This design was run with modified .lib files in place of the original ASAP7 PDK's. Gate delays, capacitances and power were changed (see the excerpt below), so these are not the results of the original ASAP7. The PDK's .lef, .gds and wire RC files are unchanged.

## config.mk

```make
export PLATFORM = asap7
export DESIGN_NAME = pwm_gen_multi_flat
export DESIGN_NICKNAME = d
export VERILOG_FILES = /design/src/rtl/pwm_gen_multi_pkg.sv /design/src/rtl/pwm_gen_multi_if.sv /design/src/rtl/pwm_gen_multi_channel.sv /design/src/rtl/pwm_gen_multi.sv /design/src/flat_wrapper.sv
export SDC_FILE = /design/constraint.sdc
export NUM_CORES = 1
export LEC_CHECK = 0
export ABC_CLOCK_PERIOD_IN_PS = 390
export BC_NLDM_LIB_FILES = /design/modified/asap7sc7p5t_AO_RVT_FF_nldm_211120.lib /design/modified/asap7sc7p5t_INVBUF_RVT_FF_nldm_220122.lib /design/modified/asap7sc7p5t_OA_RVT_FF_nldm_211120.lib /design/modified/asap7sc7p5t_SIMPLE_RVT_FF_nldm_211120.lib /design/modified/asap7sc7p5t_SEQ_RVT_FF_nldm_220123.lib
export BUFFER_PORTS_ARGS = -buffer_cell BUFx4_ASAP7_75t_R
export CORE_ASPECT_RATIO = 1.2
export CORE_UTILIZATION = 47
export CORNER = BC
export CTS_CLUSTER_SIZE = 40
export DETAILED_ROUTE_END_ITERATION = 10
export PLACE_DENSITY = 0.67
export SETUP_SLACK_MARGIN = 50.0
export SLEW_MARGIN = 40
export SYNTH_ARGS = -nofsm -noshare
export SYNTH_HDL_FRONTEND = slang
export SYNTH_SLANG_ARGS = --single-unit
```

## constraint.sdc

```tcl
# times in ps, capacitances in fF
create_clock -name i_clk -period 390 [get_ports i_clk]
set_clock_uncertainty 15 [all_clocks]
set_input_delay 78 -clock i_clk [delete_from_list [all_inputs] [get_ports i_clk]]
set_output_delay 78 -clock i_clk [all_outputs]
set_load 1 [all_outputs]
```

## src/rtl/pwm_gen_multi_pkg.sv

```systemverilog
// Shared constants and helpers for the multi-channel PWM generator and the
// control FSM that feeds it duty values.
package pwm_pkg;

  localparam int PERIOD_DFLT = 100;

  localparam int DUTY_OFF  = 0;
  localparam int DUTY_LOW  = 40;
  localparam int DUTY_MID  = 70;
  localparam int DUTY_HIGH = 95;

  typedef enum logic [1:0] {
    LVL_OFF  = 2'd0,
    LVL_LOW  = 2'd1,
    LVL_MID  = 2'd2,
    LVL_HIGH = 2'd3
  } motor_lvl_e;

  // Bits needed to hold values 0..value-1; callers pass PERIOD+1.
  function automatic int clog2(input int value);
    int r;
    r = 0;
    for (int i = 0; i < 31; i++) begin
      if ((1 << i) < value) r = i + 1;
    end
    return r;
  endfunction

  function automatic int level_duty(input motor_lvl_e lvl);
    int d;
    d = DUTY_OFF;
    case (lvl)
      LVL_LOW:  d = DUTY_LOW;
      LVL_MID:  d = DUTY_MID;
      LVL_HIGH: d = DUTY_HIGH;
      default:  d = DUTY_OFF;
    endcase
    return d;
  endfunction

endpackage

```

## src/rtl/pwm_gen_multi_if.sv

```systemverilog
// Control/observation bundle between the control FSM (master) and the PWM block
// (slave); duty is packed per channel, channel k at [k*CNT_W +: CNT_W].
interface pwm_gen_multi_if
  import pwm_pkg::*;
#(
  parameter int NUM_CH = 2,
  parameter int CNT_W  = clog2(PERIOD_DFLT + 1)
);
  logic                      i_en;
  logic                      i_load;
  logic [NUM_CH*CNT_W-1:0]   i_duty;
  logic [NUM_CH-1:0]         o_pwm;
  logic                      o_period_end;
  logic [NUM_CH-1:0]         o_settled;

  modport master (
    output i_en, i_load, i_duty,
    input  o_pwm, o_period_end, o_settled
  );

  modport slave (
    input  i_en, i_load, i_duty,
    output o_pwm, o_period_end, o_settled
  );
endinterface

```

## src/rtl/pwm_gen_multi_channel.sv

```systemverilog
// One PWM channel: clamped target, boundary-applied (optionally ramped) active
// compare, registered output one cycle after the counter value.
module pwm_channel
  import pwm_pkg::*;
#(
  parameter int CNT_W     = 7,
  parameter int PERIOD    = PERIOD_DFLT,
  parameter int RAMP_STEP = 0,
  parameter bit INVERT    = 1'b0
) (
  input  logic             clk,
  input  logic             rst,
  input  logic             en,
  input  logic             load,
  input  logic [CNT_W-1:0] duty,
  input  logic [CNT_W-1:0] cnt,
  input  logic             boundary,
  output logic             pwm,
  output logic             settled
);

  localparam int STEP_C = (RAMP_STEP > PERIOD) ? PERIOD : RAMP_STEP;
  localparam logic [CNT_W:0] PERIOD_W = (CNT_W + 1)'(PERIOD);
  localparam logic [CNT_W:0] STEP_W   = (CNT_W + 1)'(STEP_C);

  logic [CNT_W-1:0] target;
  logic [CNT_W-1:0] active;
  logic [CNT_W-1:0] duty_clamped;
  logic [CNT_W-1:0] active_nxt;
  logic [CNT_W:0]   gap;
  logic [CNT_W:0]   stp;
  logic [CNT_W:0]   sum;

  assign duty_clamped = ({1'b0, duty} > PERIOD_W) ? PERIOD_W[CNT_W-1:0] : duty;

  // The step is limited to the remaining gap, so the ramp never overshoots.
  always_comb begin
    gap        = '0;
    stp        = '0;
    sum        = '0;
    active_nxt = active;
    if (RAMP_STEP == 0) begin
      active_nxt = target;
    end else if (target > active) begin
      gap        = {1'b0, target} - {1'b0, active};
      stp        = (gap < STEP_W) ? gap : STEP_W;
      sum        = {1'b0, active} + stp;
      active_nxt = (sum > PERIOD_W) ? PERIOD_W[CNT_W-1:0] : sum[CNT_W-1:0];
    end else begin
      gap        = {1'b0, active} - {1'b0, target};
      stp        = (gap < STEP_W) ? gap : STEP_W;
      sum        = {1'b0, active} - stp;
      active_nxt = sum[CNT_W-1:0];
    end
  end

  always_ff @(posedge clk) begin
    if (rst) begin
      target <= '0;
      active <= '0;
      pwm    <= INVERT;
    end else begin
      if (load) target <= duty_clamped;
      // Disable drops the compare to 0 so a re-enable ramps up from scratch.
      if (!en) begin
        active <= '0;
      end else if (boundary) begin
        active <= active_nxt;
      end
      pwm <= ((cnt < active) && en) ^ INVERT;
    end
  end

  assign settled = (active == target);

endmodule

```

## src/rtl/pwm_gen_multi.sv

```systemverilog
// Multi-channel PWM: shared 0..PERIOD-1 counter, period-end pulse one cycle after
// the wrap edge, and NUM_CH compare channels with outputs one cycle behind cnt.
module pwm_gen_multi
  import pwm_pkg::*;
#(
  parameter int                NUM_CH    = 2,
  parameter int                PERIOD    = PERIOD_DFLT,
  parameter int                RAMP_STEP = 0,
  parameter logic [NUM_CH-1:0] INVERT    = '0
) (
  input  logic            i_clk,
  input  logic            i_rst,
  pwm_gen_multi_if.slave  bus
);

  localparam int CNT_W = clog2(PERIOD + 1);
  localparam logic [CNT_W-1:0] LAST = CNT_W'(PERIOD - 1);

  logic [CNT_W-1:0]  cnt;
  logic              boundary;
  logic              period_end;
  logic [NUM_CH-1:0] pwm_vec;
  logic [NUM_CH-1:0] settled_vec;

  assign boundary = bus.i_en && (cnt == LAST);

  always_ff @(posedge i_clk) begin
    if (i_rst) begin
      cnt        <= '0;
      period_end <= 1'b0;
    end else begin
      period_end <= boundary;
      if (!bus.i_en || boundary) begin
        cnt <= '0;
      end else begin
        cnt <= cnt + 1'b1;
      end
    end
  end

  for (genvar k = 0; k < NUM_CH; k++) begin : g_ch
    pwm_channel #(
      .CNT_W     (CNT_W),
      .PERIOD    (PERIOD),
      .RAMP_STEP (RAMP_STEP),
      .INVERT    (INVERT[k])
    ) u_ch (
      .clk      (i_clk),
      .rst      (i_rst),
      .en       (bus.i_en),
      .load     (bus.i_load),
      .duty     (bus.i_duty[k*CNT_W +: CNT_W]),
      .cnt      (cnt),
      .boundary (boundary),
      .pwm      (pwm_vec[k]),
      .settled  (settled_vec[k])
    );
  end

  assign bus.o_pwm        = pwm_vec;
  assign bus.o_settled    = settled_vec;
  assign bus.o_period_end = period_end;

endmodule

```

## src/flat_wrapper.sv

```systemverilog
// flat-port wrapper written by rule: the top's interface ports become plain ports
module pwm_gen_multi_flat import pwm_pkg::*;
#(
  parameter int                NUM_CH    = 2,
  parameter int                PERIOD    = PERIOD_DFLT,
  parameter int                RAMP_STEP = 0,
  parameter logic [NUM_CH-1:0] INVERT    = '0
)
  (i_clk, i_rst, bus_i_en, bus_i_load, bus_i_duty, bus_o_pwm, bus_o_period_end, bus_o_settled);
  pwm_gen_multi_if #(.NUM_CH(NUM_CH), .CNT_W((clog2((100) + 1)))) bus_i ();
  input  logic i_clk;
  input  logic i_rst;
  input wire logic [$bits(bus_i.i_en)-1:0] bus_i_en;
  input wire logic [$bits(bus_i.i_load)-1:0] bus_i_load;
  input wire logic [$bits(bus_i.i_duty)-1:0] bus_i_duty;
  output wire logic [$bits(bus_i.o_pwm)-1:0] bus_o_pwm;
  output wire logic [$bits(bus_i.o_period_end)-1:0] bus_o_period_end;
  output wire logic [$bits(bus_i.o_settled)-1:0] bus_o_settled;
  assign bus_i.i_en = bus_i_en;
  assign bus_i.i_load = bus_i_load;
  assign bus_i.i_duty = bus_i_duty;
  assign bus_o_pwm = bus_i.o_pwm;
  assign bus_o_period_end = bus_i.o_period_end;
  assign bus_o_settled = bus_i.o_settled;
  pwm_gen_multi #(.NUM_CH(NUM_CH), .PERIOD(PERIOD), .RAMP_STEP(RAMP_STEP), .INVERT(INVERT)) u_core (.i_clk(i_clk), .i_rst(i_rst), .bus(bus_i));
endmodule
```

## asap7_excerpts/config.mk

```make
# Some lines of asap7/config.mk
# A value set with ?= is a default, which the design's own settings replace.
export DONT_USE_CELLS          = *x1p*_ASAP7* *xp*_ASAP7*
export DONT_USE_CELLS          += SDF* ICG*
export PLACE_DENSITY ?= 0.60
export MIN_ROUTING_LAYER       ?= M2
export MIN_CLK_ROUTING_LAYER   ?= M4
export MAX_ROUTING_LAYER       ?= M7
```

## asap7_excerpts/tech.lef

```lef
# Some lines of asap7/lef/asap7_tech_1x_201209.lef
LAYER M2
  TYPE ROUTING ;
  DIRECTION HORIZONTAL ;
  WIDTH 0.018 ;
  PITCH 0.045 0.036 ;
END M2
LAYER M3
  TYPE ROUTING ;
  DIRECTION VERTICAL ;
  PITCH 0.036 ;
  WIDTH 0.018 ;
END M3
LAYER M4
  TYPE ROUTING ;
  DIRECTION HORIZONTAL ;
  PITCH 0.048 ;
  WIDTH 0.024 ;
END M4
LAYER M5
  TYPE ROUTING ;
  DIRECTION VERTICAL ;
  PITCH 0.048 ;
  WIDTH 0.024 ;
END M5
LAYER M6
  TYPE ROUTING ;
  DIRECTION HORIZONTAL ;
  PITCH 0.064 ;
  WIDTH 0.032 ;
END M6
LAYER M7
  TYPE ROUTING ;
  DIRECTION VERTICAL ;
  PITCH 0.064 ;
  WIDTH 0.032 ;
  TYPE ROUTING ;
  DIRECTION VERTICAL ;
END M7
# Some lines of asap7/lef/asap7sc7p5t_28_R_1x_220121a.lef
SITE asap7sc7p5t
  CLASS CORE ;
  SIZE 0.054 BY 0.270 ;
END asap7sc7p5t
```

## asap7_excerpts/setRC.tcl

```tcl
# Some lines of asap7/setRC.tcl
# kohm/um and fF/um, for estimates until the routed wires are extracted.
set_layer_rc -layer M2 -resistance 4.62311E-02 -capacitance 1.84542E-01
set_layer_rc -layer M3 -resistance 3.63251E-02 -capacitance 1.53955E-01
set_layer_rc -layer M4 -resistance 2.03083E-02 -capacitance 1.89434E-01
set_layer_rc -layer M5 -resistance 1.93005E-02 -capacitance 1.71593E-01
set_layer_rc -layer M6 -resistance 1.18619E-02 -capacitance 1.76146E-01
set_layer_rc -layer M7 -resistance 1.25311E-02 -capacitance 1.47030E-01
set_wire_rc -signal -resistance 3.23151E-02 -capacitance 1.73323E-01
set_wire_rc -clock -resistance 5.13971E-02 -capacitance 1.44549E-01
```

## asap7_excerpts/modified/cells.lib

```liberty
/* modified .lib: these are not the original PDK's values */
/* Excerpt of the modified library that the flow read. It holds, for a selection of cell families,
   the type with the most instances after synthesis of run 1. Some cells of the worst setup path
   after synthesis of run 1 are included. Some of that path's arcs have their delay table, with only
   the index points near the path's slews and loads. Further tables are examples, with their first
   few index points only. All files have the units and conditions of the first. Everything else is
   left out. */
/* /design/modified/asap7sc7p5t_AO_RVT_FF_nldm_211120.lib (modified) */
library (asap7sc7p5t_AO_RVT_FF_nldm_211120) {
  delay_model : table_lookup;
  capacitive_load_unit (1,ff);
  leakage_power_unit : "1pW";
  time_unit : "1ps";
  voltage_unit : "1V";
  nom_voltage : 0.77;
  lu_table_template (delay_template_7x7_x1) {
    variable_1 : input_net_transition;
    variable_2 : total_output_net_capacitance;
  }
  cell (AO221x1_ASAP7_75t_R) {
    area : 0.1458;
    leakage_power () {
      value : 149.834;
    }
    pin (Y) {
      direction : output;
      function : "(A1 * A2) + (B1 * B2) + (C)";
      timing () {
        related_pin : "A1";
        timing_sense : positive_unate;
        timing_type : combinational;
        cell_rise (delay_template_7x7_x1) {
          index_1 ("5, 10");
          index_2 ("0.72, 1.44, 2.88");
          values ( \
            "27.8536, 31.428, 37.5707", \
            "29.7263, 33.3056, 39.4664" \
          );
        }
      }
    }
    pin (A1) {
      direction : input;
      capacitance : 0.351347;
      rise_capacitance : 0.34631;
      fall_capacitance : 0.351347;
    }
    pin (A2) {
      direction : input;
      capacitance : 0.328442;
      rise_capacitance : 0.326537;
      fall_capacitance : 0.328442;
    }
    pin (B1) {
      direction : input;
      capacitance : 0.382191;
      rise_capacitance : 0.382182;
      fall_capacitance : 0.382191;
    }
    pin (B2) {
      direction : input;
      capacitance : 0.360183;
      rise_capacitance : 0.360183;
      fall_capacitance : 0.356782;
    }
    pin (C) {
      direction : input;
      capacitance : 0.358056;
      rise_capacitance : 0.352881;
      fall_capacitance : 0.358056;
    }
  }
}
/* /design/modified/asap7sc7p5t_INVBUF_RVT_FF_nldm_220122.lib (modified) */
library (asap7sc7p5t_INVBUF_RVT_FF_nldm_211120) {
  lu_table_template (delay_template_7x7_x1) {
    variable_1 : input_net_transition;
    variable_2 : total_output_net_capacitance;
  }
  cell (BUFx2_ASAP7_75t_R) {
    area : 0.0729;
    leakage_power () {
      value : 150.473;
    }
    pin (Y) {
      direction : output;
      function : "A";
    }
    pin (A) {
      direction : input;
      capacitance : 0.478945;
      rise_capacitance : 0.478945;
      fall_capacitance : 0.478666;
    }
  }
  cell (BUFx3_ASAP7_75t_R) {
    area : 0.08748;
    pin (Y) {
      direction : output;
      function : "A";
      timing () {
        related_pin : "A";
        timing_sense : positive_unate;
        timing_type : combinational;
        cell_fall (delay_template_7x7_x1) {
          index_1 ("10, 20, 40");
          index_2 ("1.44, 2.88, 5.76");
          values ( \
            "17.2365, 19.251, 22.638", \
            "21.0919, 23.1016, 26.495", \
            "26.8211, 28.9919, 32.5358" \
          );
        }
      }
    }
    pin (A) {
      direction : input;
      capacitance : 0.575616;
      rise_capacitance : 0.575494;
      fall_capacitance : 0.575616;
    }
  }
  cell (INVx1_ASAP7_75t_R) {
    area : 0.04374;
    leakage_power () {
      value : 47.2935;
    }
    pin (Y) {
      direction : output;
      function : "!A";
      timing () {
        related_pin : "A";
        timing_sense : negative_unate;
        timing_type : combinational;
        cell_rise (delay_template_7x7_x1) {
          index_1 ("5, 10");
          index_2 ("0.72, 1.44");
          values ( \
            "4.99362, 6.89237", \
            "6.41468, 8.50924" \
          );
        }
      }
    }
    pin (A) {
      direction : input;
      capacitance : 0.533298;
      rise_capacitance : 0.533269;
      fall_capacitance : 0.533298;
    }
  }
}
/* /design/modified/asap7sc7p5t_OA_RVT_FF_nldm_211120.lib (modified) */
library (asap7sc7p5t_OA_RVT_FF_nldm_211120) {
  lu_table_template (delay_template_7x7_x1) {
    variable_1 : input_net_transition;
    variable_2 : total_output_net_capacitance;
  }
  power_lut_template (power_template_7x7_x1) {
    variable_1 : input_transition_time;
    variable_2 : total_output_net_capacitance;
  }
  cell (OA211x2_ASAP7_75t_R) {
    area : 0.11664;
    leakage_power () {
      value : 226.332;
    }
    pin (Y) {
      direction : output;
      function : "(A1 * B * C) + (A2 * B * C)";
      timing () {
        related_pin : "A1";
        timing_sense : positive_unate;
        timing_type : combinational;
        cell_rise (delay_template_7x7_x1) {
          index_1 ("5, 10, 20");
          index_2 ("1.44, 2.88, 5.76");
          values ( \
            "25.5539, 29.3614, 35.65", \
            "27.4279, 31.1091, 37.4279", \
            "31.036, 34.8066, 41.1016" \
          );
        }
      }
      internal_power () {
        related_pin : "C";
        when : "(!A1 * A2 * B)";
        rise_power (power_template_7x7_x1) {
          index_1 ("5, 10, 20");
          index_2 ("1.44, 2.88");
          values ( \
            "0.384575, 0.394628", \
            "0.381009, 0.390722", \
            "0.376582, 0.384788" \
          );
        }
      }
    }
    pin (A1) {
      direction : input;
      capacitance : 0.432933;
      rise_capacitance : 0.429311;
      fall_capacitance : 0.432933;
    }
    pin (A2) {
      direction : input;
      capacitance : 0.456335;
      rise_capacitance : 0.456054;
      fall_capacitance : 0.456335;
    }
    pin (B) {
      direction : input;
      capacitance : 0.349614;
      rise_capacitance : 0.349614;
      fall_capacitance : 0.344233;
    }
    pin (C) {
      direction : input;
      capacitance : 0.357809;
      rise_capacitance : 0.357809;
      fall_capacitance : 0.351314;
    }
  }
}
/* /design/modified/asap7sc7p5t_SIMPLE_RVT_FF_nldm_211120.lib (modified) */
library (asap7sc7p5t_SIMPLE_RVT_FF_nldm_250407) {
  lu_table_template (delay_template_7x7) {
    variable_1 : input_net_transition;
    variable_2 : total_output_net_capacitance;
  }
  power_lut_template (power_template_7x7) {
    variable_1 : input_transition_time;
    variable_2 : total_output_net_capacitance;
  }
  cell (AND2x2_ASAP7_75t_R) {
    area : 0.08748;
    cell_leakage_power : 109.667;
    leakage_power () {
      value : 109.667;
    }
    pin (Y) {
      direction : output;
      function : "(A * B)";
    }
    pin (A) {
      direction : input;
      capacitance : 0.51463;
      rise_capacitance : 0.51463;
      fall_capacitance : 0.504355;
    }
    pin (B) {
      direction : input;
      capacitance : 0.52508;
      rise_capacitance : 0.524286;
      fall_capacitance : 0.52508;
    }
  }
  cell (AND3x2_ASAP7_75t_R) {
    area : 0.10206;
    pin (Y) {
      direction : output;
      function : "(A * B * C)";
      timing () {
        related_pin : "C";
        timing_sense : positive_unate;
        timing_type : combinational;
        cell_rise (delay_template_7x7) {
          index_1 ("5, 10, 20");
          index_2 ("1.44, 2.88");
          values ( \
            "25.6572, 29.2631", \
            "26.5145, 30.1152", \
            "28.0859, 31.6885" \
          );
        }
      }
    }
    pin (A) {
      direction : input;
      capacitance : 0.595255;
      rise_capacitance : 0.594471;
      fall_capacitance : 0.595255;
    }
    pin (B) {
      direction : input;
      capacitance : 0.557225;
      rise_capacitance : 0.557225;
      fall_capacitance : 0.547229;
    }
    pin (C) {
      direction : input;
      capacitance : 0.587421;
      rise_capacitance : 0.587421;
      fall_capacitance : 0.576645;
    }
  }
  cell (MAJx2_ASAP7_75t_R) {
    area : 0.13122;
    cell_leakage_power : 154.888;
    leakage_power () {
      value : 154.888;
    }
    pin (Y) {
      direction : output;
      function : "(A * B) + (A * C) + (B * C)";
      timing () {
        related_pin : "A";
        timing_sense : positive_unate;
        timing_type : combinational;
        cell_rise (delay_template_7x7) {
          index_1 ("5, 10");
          index_2 ("1.44, 2.88");
          values ( \
            "24.4489, 28.2314", \
            "26.5738, 30.3505" \
          );
        }
      }
    }
    pin (A) {
      direction : input;
      capacitance : 0.488466;
      rise_capacitance : 0.488466;
      fall_capacitance : 0.488239;
    }
    pin (B) {
      direction : input;
      capacitance : 0.925518;
      rise_capacitance : 0.917341;
      fall_capacitance : 0.925518;
    }
    pin (C) {
      direction : input;
      capacitance : 0.797024;
      rise_capacitance : 0.795137;
      fall_capacitance : 0.797024;
    }
  }
  cell (NAND2x1_ASAP7_75t_R) {
    area : 0.08748;
    cell_leakage_power : 173.794;
    leakage_power () {
      value : 173.794;
    }
    pin (Y) {
      direction : output;
      function : "(!A) + (!B)";
      timing () {
        related_pin : "A";
        timing_sense : negative_unate;
        timing_type : combinational;
        cell_rise (delay_template_7x7) {
          index_1 ("5, 10, 20");
          index_2 ("0.72, 1.44, 2.88");
          values ( \
            "8.60798, 10.8305, 15.1507", \
            "10.4273, 12.6631, 17.0127", \
            "13.6467, 16.3069, 20.828" \
          );
        }
      }
    }
    pin (A) {
      direction : input;
      capacitance : 1.08977;
      rise_capacitance : 1.08977;
      fall_capacitance : 1.05576;
    }
    pin (B) {
      direction : input;
      capacitance : 1.09136;
      rise_capacitance : 1.08973;
      fall_capacitance : 1.09136;
    }
  }
  cell (NOR2x1_ASAP7_75t_R) {
    area : 0.08748;
    cell_leakage_power : 77.5252;
    leakage_power () {
      value : 77.5252;
    }
    pin (Y) {
      direction : output;
      function : "(!A * !B)";
      timing () {
        related_pin : "A";
        timing_sense : negative_unate;
        timing_type : combinational;
        cell_rise (delay_template_7x7) {
          index_1 ("5, 10");
          index_2 ("0.72, 1.44");
          values ( \
            "9.88478, 12.6369", \
            "11.6603, 14.5002" \
          );
        }
      }
    }
    pin (A) {
      direction : input;
      capacitance : 0.936918;
      rise_capacitance : 0.905365;
      fall_capacitance : 0.936918;
    }
    pin (B) {
      direction : input;
      capacitance : 0.949603;
      rise_capacitance : 0.949603;
      fall_capacitance : 0.947918;
    }
  }
  cell (OR3x1_ASAP7_75t_R) {
    area : 0.08748;
    cell_leakage_power : 108.482;
    leakage_power () {
      value : 108.482;
    }
    pin (Y) {
      direction : output;
      function : "(A) + (B) + (C)";
      timing () {
        related_pin : "C";
        timing_sense : positive_unate;
        timing_type : combinational;
        cell_fall (delay_template_7x7) {
          index_1 ("10, 20, 40");
          index_2 ("0.72, 1.44, 2.88, 5.76");
          values ( \
            "35.0752, 39.4376, 46.6766, 59.2336", \
            "37.9698, 42.3122, 49.5545, 62.1224", \
            "42.3067, 46.7923, 54.2438, 66.9894" \
          );
        }
      }
    }
    pin (A) {
      direction : input;
      capacitance : 0.529493;
      rise_capacitance : 0.529493;
      fall_capacitance : 0.528498;
    }
    pin (B) {
      direction : input;
      capacitance : 0.496681;
      rise_capacitance : 0.487183;
      fall_capacitance : 0.496681;
    }
    pin (C) {
      direction : input;
      capacitance : 0.523477;
      rise_capacitance : 0.512862;
      fall_capacitance : 0.523477;
    }
  }
  cell (XNOR2x2_ASAP7_75t_R) {
    area : 0.16038;
    cell_leakage_power : 274.77;
    leakage_power () {
      value : 274.77;
    }
    pin (Y) {
      direction : output;
      function : "(A * B) + (!A * !B)";
      internal_power () {
        related_pin : "B";
        rise_power (power_template_7x7) {
          index_1 ("5, 10, 20");
          index_2 ("1.44, 2.88");
          values ( \
            "1.94752, 1.97825", \
            "1.92891, 1.95781", \
            "1.91763, 1.9471" \
          );
        }
      }
    }
    pin (A) {
      direction : input;
      capacitance : 0.800858;
      rise_capacitance : 0.796114;
      fall_capacitance : 0.800858;
    }
    pin (B) {
      direction : input;
      capacitance : 0.750612;
      rise_capacitance : 0.750612;
      fall_capacitance : 0.679481;
    }
  }
  cell (XOR2x2_ASAP7_75t_R) {
    area : 0.16038;
    pin (Y) {
      direction : output;
      function : "(A * !B) + (!A * B)";
      timing () {
        related_pin : "B";
        timing_sense : non_unate;
        timing_type : combinational;
        cell_rise (delay_template_7x7) {
          index_1 ("10, 20, 40");
          index_2 ("1.44, 2.88, 5.76");
          values ( \
            "44.944, 49.5915, 57.5018", \
            "50.1836, 54.827, 62.7414", \
            "58.0225, 62.6453, 70.5494" \
          );
        }
      }
    }
    pin (A) {
      direction : input;
      capacitance : 0.736911;
      rise_capacitance : 0.679852;
      fall_capacitance : 0.736911;
    }
    pin (B) {
      direction : input;
      capacitance : 0.800488;
      rise_capacitance : 0.800488;
      fall_capacitance : 0.795648;
    }
  }
}
/* /design/modified/asap7sc7p5t_SEQ_RVT_FF_nldm_220123.lib (modified) */
library (asap7sc7p5t_SEQ_RVT_FF_nldm_220123) {
  lu_table_template (delay_template_7x7) {
    variable_1 : input_net_transition;
    variable_2 : total_output_net_capacitance;
  }
  power_lut_template (passive_power_template_7x1) {
    variable_1 : input_transition_time;
  }
  cell (DFFHQNx1_ASAP7_75t_R) {
    area : 0.2916;
    leakage_power () {
      value : 173.303;
    }
    pin (QN) {
      direction : output;
      function : "IQN";
      timing () {
        related_pin : "CLK";
        timing_sense : non_unate;
        timing_type : rising_edge;
        cell_fall (delay_template_7x7) {
          index_1 ("5, 10");
          index_2 ("0.72, 1.44, 2.88");
          values ( \
            "31.5766, 35.0732, 40.7342", \
            "33.0711, 36.5708, 42.2331" \
          );
        }
      }
    }
    pin (CLK) {
      direction : input;
      capacitance : 0.412388;
      rise_capacitance : 0.408785;
      fall_capacitance : 0.412388;
      internal_power () {
        when : "(!D * !QN)";
        fall_power (passive_power_template_7x1) {
          index_1 ("5, 10, 20");
          values ( \
            "1.37958, 1.36845, 1.35854" \
          );
        }
      }
    }
    pin (D) {
      direction : input;
      capacitance : 0.490866;
      rise_capacitance : 0.490866;
      fall_capacitance : 0.489212;
    }
    ff (IQN,IQNN) {
      clocked_on : "CLK";
      next_state : "!D";
    }
  }
}
```

Results with the modified .lib:
The excerpt's cells in the synthesized netlist of run 1 --
Instances and area:
- DFFHQNx1 | number 38, area of all instances 11.081 um2
- NAND2x1 | number 27, area of all instances 2.362 um2
- BUFx2 | number 27, area of all instances 1.968 um2
- INVx1 | number 25, area of all instances 1.094 um2
- OA211x2 | number 24, area of all instances 2.799 um2
- XNOR2x2 | number 17, area of all instances 2.726 um2
- AND2x2 | number 11, area of all instances 0.962 um2
- OR3x1 | number 8, area of all instances 0.700 um2
- XOR2x2 | number 5, area of all instances 0.802 um2
- NOR2x1 | number 4, area of all instances 0.350 um2
- MAJx2 | number 3, area of all instances 0.394 um2
- BUFx3 | number 2, area of all instances 0.175 um2
- AO221x1 | number 1, area of all instances 0.146 um2
- AND3x2 | number 1, area of all instances 0.102 um2
- types not in the excerpt (13) | number 48, area of all instances 5.424 um2
- total | number 241, area of all instances 31.085 um2

Slew, load and delay along the worst setup path after synthesis of run 1 --
No wires, ideal clock.
Launch: path type register -> register, clock arrival at the launching flip-flop 0.0 ps
Arc by arc:
- DFFHQNx1 | timing arc CLK to QN, edge in and out rise to fall, input transition 0.0 ps, load 0.58 fF, cell delay 29.4 ps
- BUFx3 | timing arc A to Y, edge in and out fall to fall, input transition 11.7 ps, load 5.03 fF, cell delay 22.5 ps
- OR3x1 | timing arc C to Y, edge in and out fall to fall, input transition 14.6 ps, load 2.10 fF, cell delay 44.1 ps
- OR2x2 | timing arc B to Y, edge in and out fall to fall, input transition 26.6 ps, load 2.61 fF, cell delay 41.3 ps
- OR3x1 | timing arc C to Y, edge in and out fall to fall, input transition 19.3 ps, load 1.34 fF, cell delay 41.5 ps
- XOR2x2 | timing arc B to Y, edge in and out fall to rise, input transition 19.9 ps, load 0.59 fF, cell delay 47.4 ps
- AND3x2 | timing arc C to Y, edge in and out rise to rise, input transition 11.8 ps, load 0.49 fF, cell delay 24.4 ps
End of the path: arrival time 250.5 ps, data required time 359.9 ps, slack 109.5 ps

Results with the modified .lib:
==> run summary, run 1 <==
Status - finished, final reports clean
Synth cell types - 27
PostCTS Resize Cnt - 0
Logic pwr share - 0.091
Starting Density - 0.490
# port buffers - 22
Top cells by area, synth - DFFHQNx1 36%, OA211x2 9.0%, XNOR2x2 8.8%
DP Worst Slack - 94.7 ps
Setup TNS - 0 ps
Die Footprint - 103 um^2
RR Endpoint - u_core.cnt[6]
Sequential Power Share - 0.691
Routed len/inst - 1.41 um
Reg2reg path depth - 5
Final Instance Area - 32.8 um^2
CP Cell Sequence - XNOR2x2 -> AND4x1 -> AND4x1 -> BUFx4
CP peak stage delay - 49 ps
Relative slew slack - 0.684
Share of cells above drive strength 1 - 0.443
IO Count - 23
N_diodes - 0
First-pass GRT wire length - 747 um
Power share of the clock group - 0.218
RSZ-0062 raised after global routing - no
Longest Clk Path Bufs - 2
Total power draw - 0.417 mW
Post-Layout Cell Count - 299
Worst Hold End - u_core.cnt[1]
Initial DRC count - 45
Crit path DAT - 219 ps
Hold_buf cts - 0
Maximum vdd drop - 2440 uV
Fmax - 3210 MHz
CORE AREA - 63.5 um^2
Slowest CP cell - DFFHQNx1
Root Buffer - BUFx2
Post-synth top area share - 0.356
Final setup violation count - 0
Post-placement cell count - 291
Synth-to-layout area growth - 5.39%
Final period util - 0.799
Sw Share - 0.147
R2R Setup Slk - 99 ps
Syn Inst Count - 241
CP endpoint kind - primary output
Final min period - 312 ps
Vias in the first global route - 1759
Clk Latency, worst-skew pair - 47 ps
Post-Synthesis Cell Area - 31.1 um^2
Post-DP HPWL - 327 um
Total iterations of the first detailed-routing run - 3
Post-CTS Setup Bufs - 0
H-tree depth - 2
Clock slew at the register clock pins of the worst setup and hold paths - 31 ps
Hold Crit Class - primary input to flip-flop
Leakage power - 36.0 nW
NetSw - 0.0611 mW
Cell mode on critical path - AND4x1
WP data required - 297 ps
Worst path bufs/invs - 1
CTS tree - done
Fillers - 341
Clock sinks - 38
Crit-path max FO - 3
P per Cell Area - 12700 nW/um^2
Hold violation count in the final report - 0
Sequential share of the synthesized area - 0.356
Min-Delay Startpoint - bus_i_en
CP startpoint - u_core.g_ch[0].u_ch.active_nxt[0]
Final worst slack - 78.2 ps
DR DRC count - 0
Hold Path Cell Cnt - 2
Minimum hold slack - 36.6 ps
Max cap viols - 0
# rows - 32
CTS buffer count - 5
Post-Syn Nets - 259
DIE HEIGHT - 10.9 um
Largest net degree at the start of global routing - 23
Reg2reg start - u_core.cnt[0]
Layout Utilization - 0.516
Startpoint Class - flip-flop
Via count - 1770
Die Wd - 9.42 um
Overall routed net length - 422 um
Total congestion overflow - 0
P_int - 0.356 mW
CP Class - flip-flop to primary output
Placed cell areas - 32.0 um^2
Post-synth top area cell - DFFHQNx1
Routed vias/inst - 5.92
Final ANT Viol Nets - 0
Avg Synthesized Cell Area - 0.129 um^2
RD Place Congestion - 0.507
Cell family with most CP delay - simple AND/OR/NAND/NOR gates
Overall routing resource usage - 0.0554
Worst Max-Slew Pin Slew - 101 ps
Final Slew Violations - 0
Yosys reg bits - 38
Yosys warnings - 1
Layout Nets - 252
## placed cells by master, fill, tap and decap left out, drive strengths merged, types with 3 or more instances in the layout
| cell type | instances |
|---|---|
| NOR2 | 4 |
| MAJ | 3 |
| NAND2 | 27 |
| AND2 | 11 |
| INV | 27 |
| OR3 | 8 |
| XNOR2 | 17 |
| AND3 | 10 |
| BUF | 29 |
| XOR2 | 5 |
| OA21 | 8 |
| DFFHQN | 38 |
| OA211 | 24 |
| OAI21 | 3 |
| OR2 | 3 |
| AND4 | 7 |
| OAI22 | 4 |
## how the worst max path moves through the flow
stage	end	slack, ps	cells past startpoint
finish	bus_o_settled[0]	78	4
global placement	u_core.g_ch[0].u_ch.pwm	96	6
CTS	bus_o_settled[0]	77	4
global route	bus_o_settled[0]	71	4
floorplan	u_core.cnt[6]	109	6
detailed placement	u_core.g_ch[0].u_ch.pwm	95	6
## routing by layer
layer / part of all wire / GRT usage / wire length [um] / vias up
M5: 0.017 / 0.0158 / 7 / 0
M3: 0.49 / 0.106 / 205 / 62
M1: - / - / - / 760
M2: 0.42 / 0.121 / 177 / 939
M7: 0 / 0 / 0 / -
M6: 0 / 0 / 0 / 0
M4: 0.076 / 0.0274 / 32 / 9
## power groups by stage
stage,sequential [mW],clock [mW],combinational [mW]
after floorplan,0.298,0,0.0309
after global placement,0.299,0,0.0381
after CTS,0.288,0.0915,0.0383
final,0.288,0.0909,0.0380
after detailed placement,0.299,0,0.0382
after global routing,0.288,0.0960,0.0396
## cell families after synthesis
logic type / synth area share
AND/OR/NAND/NOR: 0.209
adder cells (fa/ha/maj): 0.0127
AO/OA/AOI/OAI: 0.167
buffers and inverters: 0.142
flip-flops: 0.356
XOR/XNOR: 0.114
## synthesized netlist by cell type
cell,count
AND2x2,11
AND3x1,9
AND3x2,1
AND4x1,7
AO21x1,1
AO221x1,1
AO22x1,1
AOI21x1,1
BUFx2,27
BUFx3,2
BUFx6f,8
DFFHQNx1,38
INVx1,25
MAJx2,3
NAND2x1,27
NAND3x1,1
NOR2x1,4
OA211x2,24
OA21x2,8
OA22x2,1
OAI21x1,3
OAI22x1,4
OR2x2,3
OR3x1,8
OR4x1,1
XNOR2x2,17
XOR2x2,5
## state kept, by name (all words and copies together) (netlist names)
signal	count
u_core.g_ch.u_ch.active	14
u_core.g_ch.u_ch.active_nxt	14
u_core.cnt	7
u_core.g_ch.u_ch.pwm	2
u_core.bus.o_period_end	1
## final cells by class
class                           instances  area, um^2  share of cell area
Clock buffer                            6       0.598              0.0182
Clock inverter                          2       0.190             0.00579
Inverter                               25        1.09              0.0334
Multi-Input combinational cell        141        15.6               0.476
Sequential cell                        38        11.1               0.338
Tap cell                               64        1.87              0.0570
Timing Repair Buffer                   23        2.33              0.0712
No activity file was read; power rests on OpenSTA's default activity.
==> run 2, diff against run 1 <==
Settings changed: ABC_AREA set to 1, ABC_CLOCK_PERIOD_IN_PS 390 to 301.
Clock period 390 ps to 301 ps, I/O delays scaled along.
Results with the modified .lib:
==> run summary, run 2 <==
Yosys reg bits - 38 (unchanged)
Placed cell areas - 37.2 um^2 (was 32.0 um^2)
Cell mode on critical path - NOR2x1 (was AND4x1)
Reg2reg path depth - 8 (was 5)
Hold violation count in the final report - 0 (unchanged)
Final Slew Violations - 0 (unchanged)
Final ANT Viol Nets - 0 (unchanged)
Syn Inst Count - 274 (was 241)
Simple-Gate Fraction of Synth Area - 0.230 (was 0.209)
Layout Nets - 316 (was 252)
Post-synth top area share - 0.317 (was 0.356)
Final min period - 280 ps
Final Instance Area - 39.1 um^2 (was 32.8 um^2)
M2 Routed Length - 206 um (was 177 um)
Post-Syn Nets - 292 (was 259)
Final period util - 0.930
Top cells by area, synth - DFFHQNx1 32%, NAND2x1 10%, AOI21x1 9.7% (was DFFHQNx1 36%, OA211x2 9.0%, XNOR2x2 8.8%)
CP Class - flip-flop to primary output (unchanged)
Most common cell after layout, fill and taps aside - NAND2x1 (was DFFHQNx1)
XOR/XNOR Fraction of Synth Area - 0.0735 (was 0.114)
Commonest cells in the netlist - 41 x NAND2x1, 38 x DFFHQNx1, 30 x INVx1 (was 38 x DFFHQNx1, 27 x BUFx2, 27 x NAND2x1)
Yosys warnings - 1 (unchanged)
Synth-to-layout area growth - 12.0% (was 5.39%)
Post-synth top area cell - DFFHQNx1 (unchanged)
RR Endpoint - u_core.g_ch[1].u_ch.active[5] (was u_core.cnt[6])
Root Buffer - BUFx2 (unchanged)
Worst path bufs/invs - 1 (unchanged)
WP data required - 226 ps (was 297 ps)
Cell family with most CP delay - XOR/XNOR gates (was simple AND/OR/NAND/NOR gates)
CP endpoint kind - primary output (unchanged)
CTS tree - done (unchanged)
# port buffers - 22 (unchanged)
Slowest CP cell - XOR2x2 (was DFFHQNx1)
M4 Routed Length - 26 um (was 32 um)
IO Count - 23 (unchanged)
Final setup violation count - 0 (unchanged)
Total iterations of the first detailed-routing run - 3 (unchanged)
Synth async-reset ratio - 0 (unchanged)
Max cap viols - 0 (unchanged)
Total power draw - 0.531 mW (was 0.417 mW)
Share of cells above drive strength 1 - 0.294 (was 0.443)
# rows - 34 (was 32)
Crit-path max FO - 2 (was 3)
First-pass GRT wire length - 909 um (was 747 um)
Min-Delay Startpoint - bus_i_load (was bus_i_en)
Multi-input combinational cell area - 19.4 um^2 (was 15.6 um^2)
M3 Wirelength - 277 um (was 205 um)
Post-Synthesis Cell Area - 34.9 um^2 (was 31.1 um^2)
Vias in the first global route - 2057 (was 1759)
Clock slew at the register clock pins of the worst setup and hold paths - 30 ps (was 31 ps)
Overall routed net length - 521 um (was 422 um)
Layout Utilization - 0.544 (was 0.516)
DR DRC count - 0 (unchanged)
RSZ-0062 raised after global routing - yes (was no)
Hold_buf cts - 0 (unchanged)
CP startpoint - u_core.g_ch[0].u_ch.active[0] (was u_core.g_ch[0].u_ch.active_nxt[0])
Avg Synthesized Cell Area - 0.127 um^2 (was 0.129 um^2)
Startpoint Class - flip-flop (unchanged)
Sequential share of the synthesized area - 0.317 (was 0.356)
Levels on crit path - 5 (was 4)
Worst setup path end - bus_o_settled[0] (unchanged)
Status - finished, final reports clean (unchanged)
Reg2reg start - u_core.cnt[5] (was u_core.cnt[0])
Overall routing resource usage - 0.0610 (was 0.0554)
Maximum vdd drop - 3600 uV (was 2440 uV)
Final worst slack - 21.1 ps (was 78.2 ps)
Most frequent cell after synthesis - NAND2x1 (was DFFHQNx1)
Clock sinks - 38 (unchanged)
CTS buffer count - 5 (unchanged)
H-tree depth - 2 (unchanged)
Storage cell area - 11.1 um^2 (unchanged)
Setup TNS - 0 ps (unchanged)
Routed vias/inst - 5.59 (was 5.92)
Synth cell types - 27 (unchanged)
DP Worst Slack - 59.2 ps (was 94.7 ps)
Initial DRC count - 31 (was 45)
Clk Latency, worst-skew pair - 47 ps (about the same)
Worst Max-Slew Pin Slew - 90.3 ps (was 101 ps)
Fillers - 371 (was 341)
Crit path DAT - 205 ps (was 219 ps)
P per Cell Area - 13600 nW/um^2 (was 12700 nW/um^2)
Post-DP HPWL - 407 um (was 327 um)
CP Cell Sequence - XOR2x2 -> NOR2x1 -> NAND3x1 -> NOR2x1 -> BUFx4f (was XNOR2x2 -> AND4x1 -> AND4x1 -> BUFx4)
Leakage power - 41.8 nW (was 36.0 nW)
Largest net degree at the start of global routing - 21 (was 23)
Most frequent cells in the layout - 41 x NAND2x1, 38 x DFFHQNx1, 30 x INVx1 (was 38 x DFFHQNx1, 27 x NAND2x1, 25 x INVx1)
Relative slew slack - 0.718 (was 0.684)
Via count - 2052 (was 1770)
CP peak stage delay - 48 ps (was 49 ps)
R2R Setup Slk - 69 ps (was 99 ps)
Top FF cell, synth - DFFHQNx1 (unchanged)
Compound-gate portion of the synthesized area - 0.253 (was 0.167)
Adder-Cell Fraction of Synth Area - 0 (was 0.0127)
Total congestion overflow - 0 (unchanged)
Hold Crit Class - primary input to flip-flop (unchanged)
RD Place Congestion - 0.536 (was 0.507)
Post-placement cell count - 344 (was 291)
Minimum hold slack - 21.1 ps (was 36.6 ps)
Post-Layout Cell Count - 367 (was 299)
DIE HEIGHT - 11.4 um (was 10.9 um)
Starting Density - 0.486 (was 0.490)
N_diodes - 0 (unchanged)
CORE AREA - 71.9 um^2 (was 63.5 um^2)
Longest Clk Path Bufs - 2 (unchanged)
Die Footprint - 113 um^2 (was 103 um^2)
Die Wd - 9.87 um (was 9.42 um)
Fmax - 3570 MHz
Routed len/inst - 1.42 um (was 1.41 um)
Largest family of logic cells by synthesized area - compound AO/OA/AOI/OAI gates (was simple AND/OR/NAND/NOR gates)
## run 2: cell count changes in the layout (fill, tap and decap cells not counted), sizes merged, moves of 7 or more
cell / previous run / this run
INV: 27 / 48
AND2: 11 / 1
OA211: 24 / 4
AO21: 1 / 15
NOR2: 4 / 18
OR3: 8 / 0
AOI21: 1 / 29
AND4: 7 / 0
AND3: 10 / 1
BUF: 29 / 44
OAI21: 3 / 21
NAND2: 27 / 42
NAND3: 1 / 11
OA21: 8 / 0
## run 2: cell type report
class / count / area share
multi-input combinational: 169 / 0.496
sequential: 38 / 0.283
timing repair buffer: 38 / 0.0940
inverter: 46 / 0.0604
tap: 68 / 0.0507
clock buffer: 6 / 0.0112
clock inverter: 2 / 0.00410
## run 2: power breakdown
| part | total [mW] | internal [mW] | switching [mW] |
|---|---|---|---|
| registers | 0.373 | 0.368 | 0.00528 |
| logic | 0.0639 | 0.0389 | 0.0249 |
| clock network | 0.0943 | 0.0365 | 0.0579 |
## run 2: worst min path at each step
stage / slack (ps) / endpoint / cells after the start
after floorplan: 34 / u_core.g_ch[0].u_ch.active[2] / 3
after global placement: 38 / u_core.g_ch[0].u_ch.active[2] / 3
after detailed placement: 38 / u_core.g_ch[0].u_ch.active[2] / 3
after CTS: 20 / u_core.g_ch[1].u_ch.active_nxt[3] / 2
after global routing: 19 / u_core.g_ch[0].u_ch.active_nxt[3] / 2
final: 21 / u_core.g_ch[0].u_ch.active_nxt[3] / 2
## run 2: worst register-to-register path, delay by kind of cell, from the launching register on
family | cells | stage delay [ps]
DFF | 1 | 60
and+or+nand+nor | 3 | 76
AOI/OAI and AO/OA | 1 | 19
buffers and inverters | 4 | 54
## run 2: cell families after synthesis
logic type | Yosys count
AOI/OAI and AO/OA | 77
xor gates and xnor gates | 16
buffers and inverters | 67
DFF | 38
and+or+nand+nor | 76
## run 2: what timing repair did
action | 4_1_cts | 5_1_grt
resized for setup | 1 | 1
pin swaps | 6 | 2
setup endpoints to repair | 2 | 2
setup buffers | 14 | 1
## run 2: routing by layer
| metal | share of wire | vias up | global-route usage |
|---|---|---|---|
| M7 | 0 | - | 0 |
| M6 | 0 | 0 | 0 |
| M5 | 0.019 | 0 | 0.0159 |
| M4 | 0.050 | 11 | 0.0226 |
| M3 | 0.53 | 53 | 0.132 |
| M2 | 0.40 | 1082 | 0.124 |
| M1 | - | 906 | - |
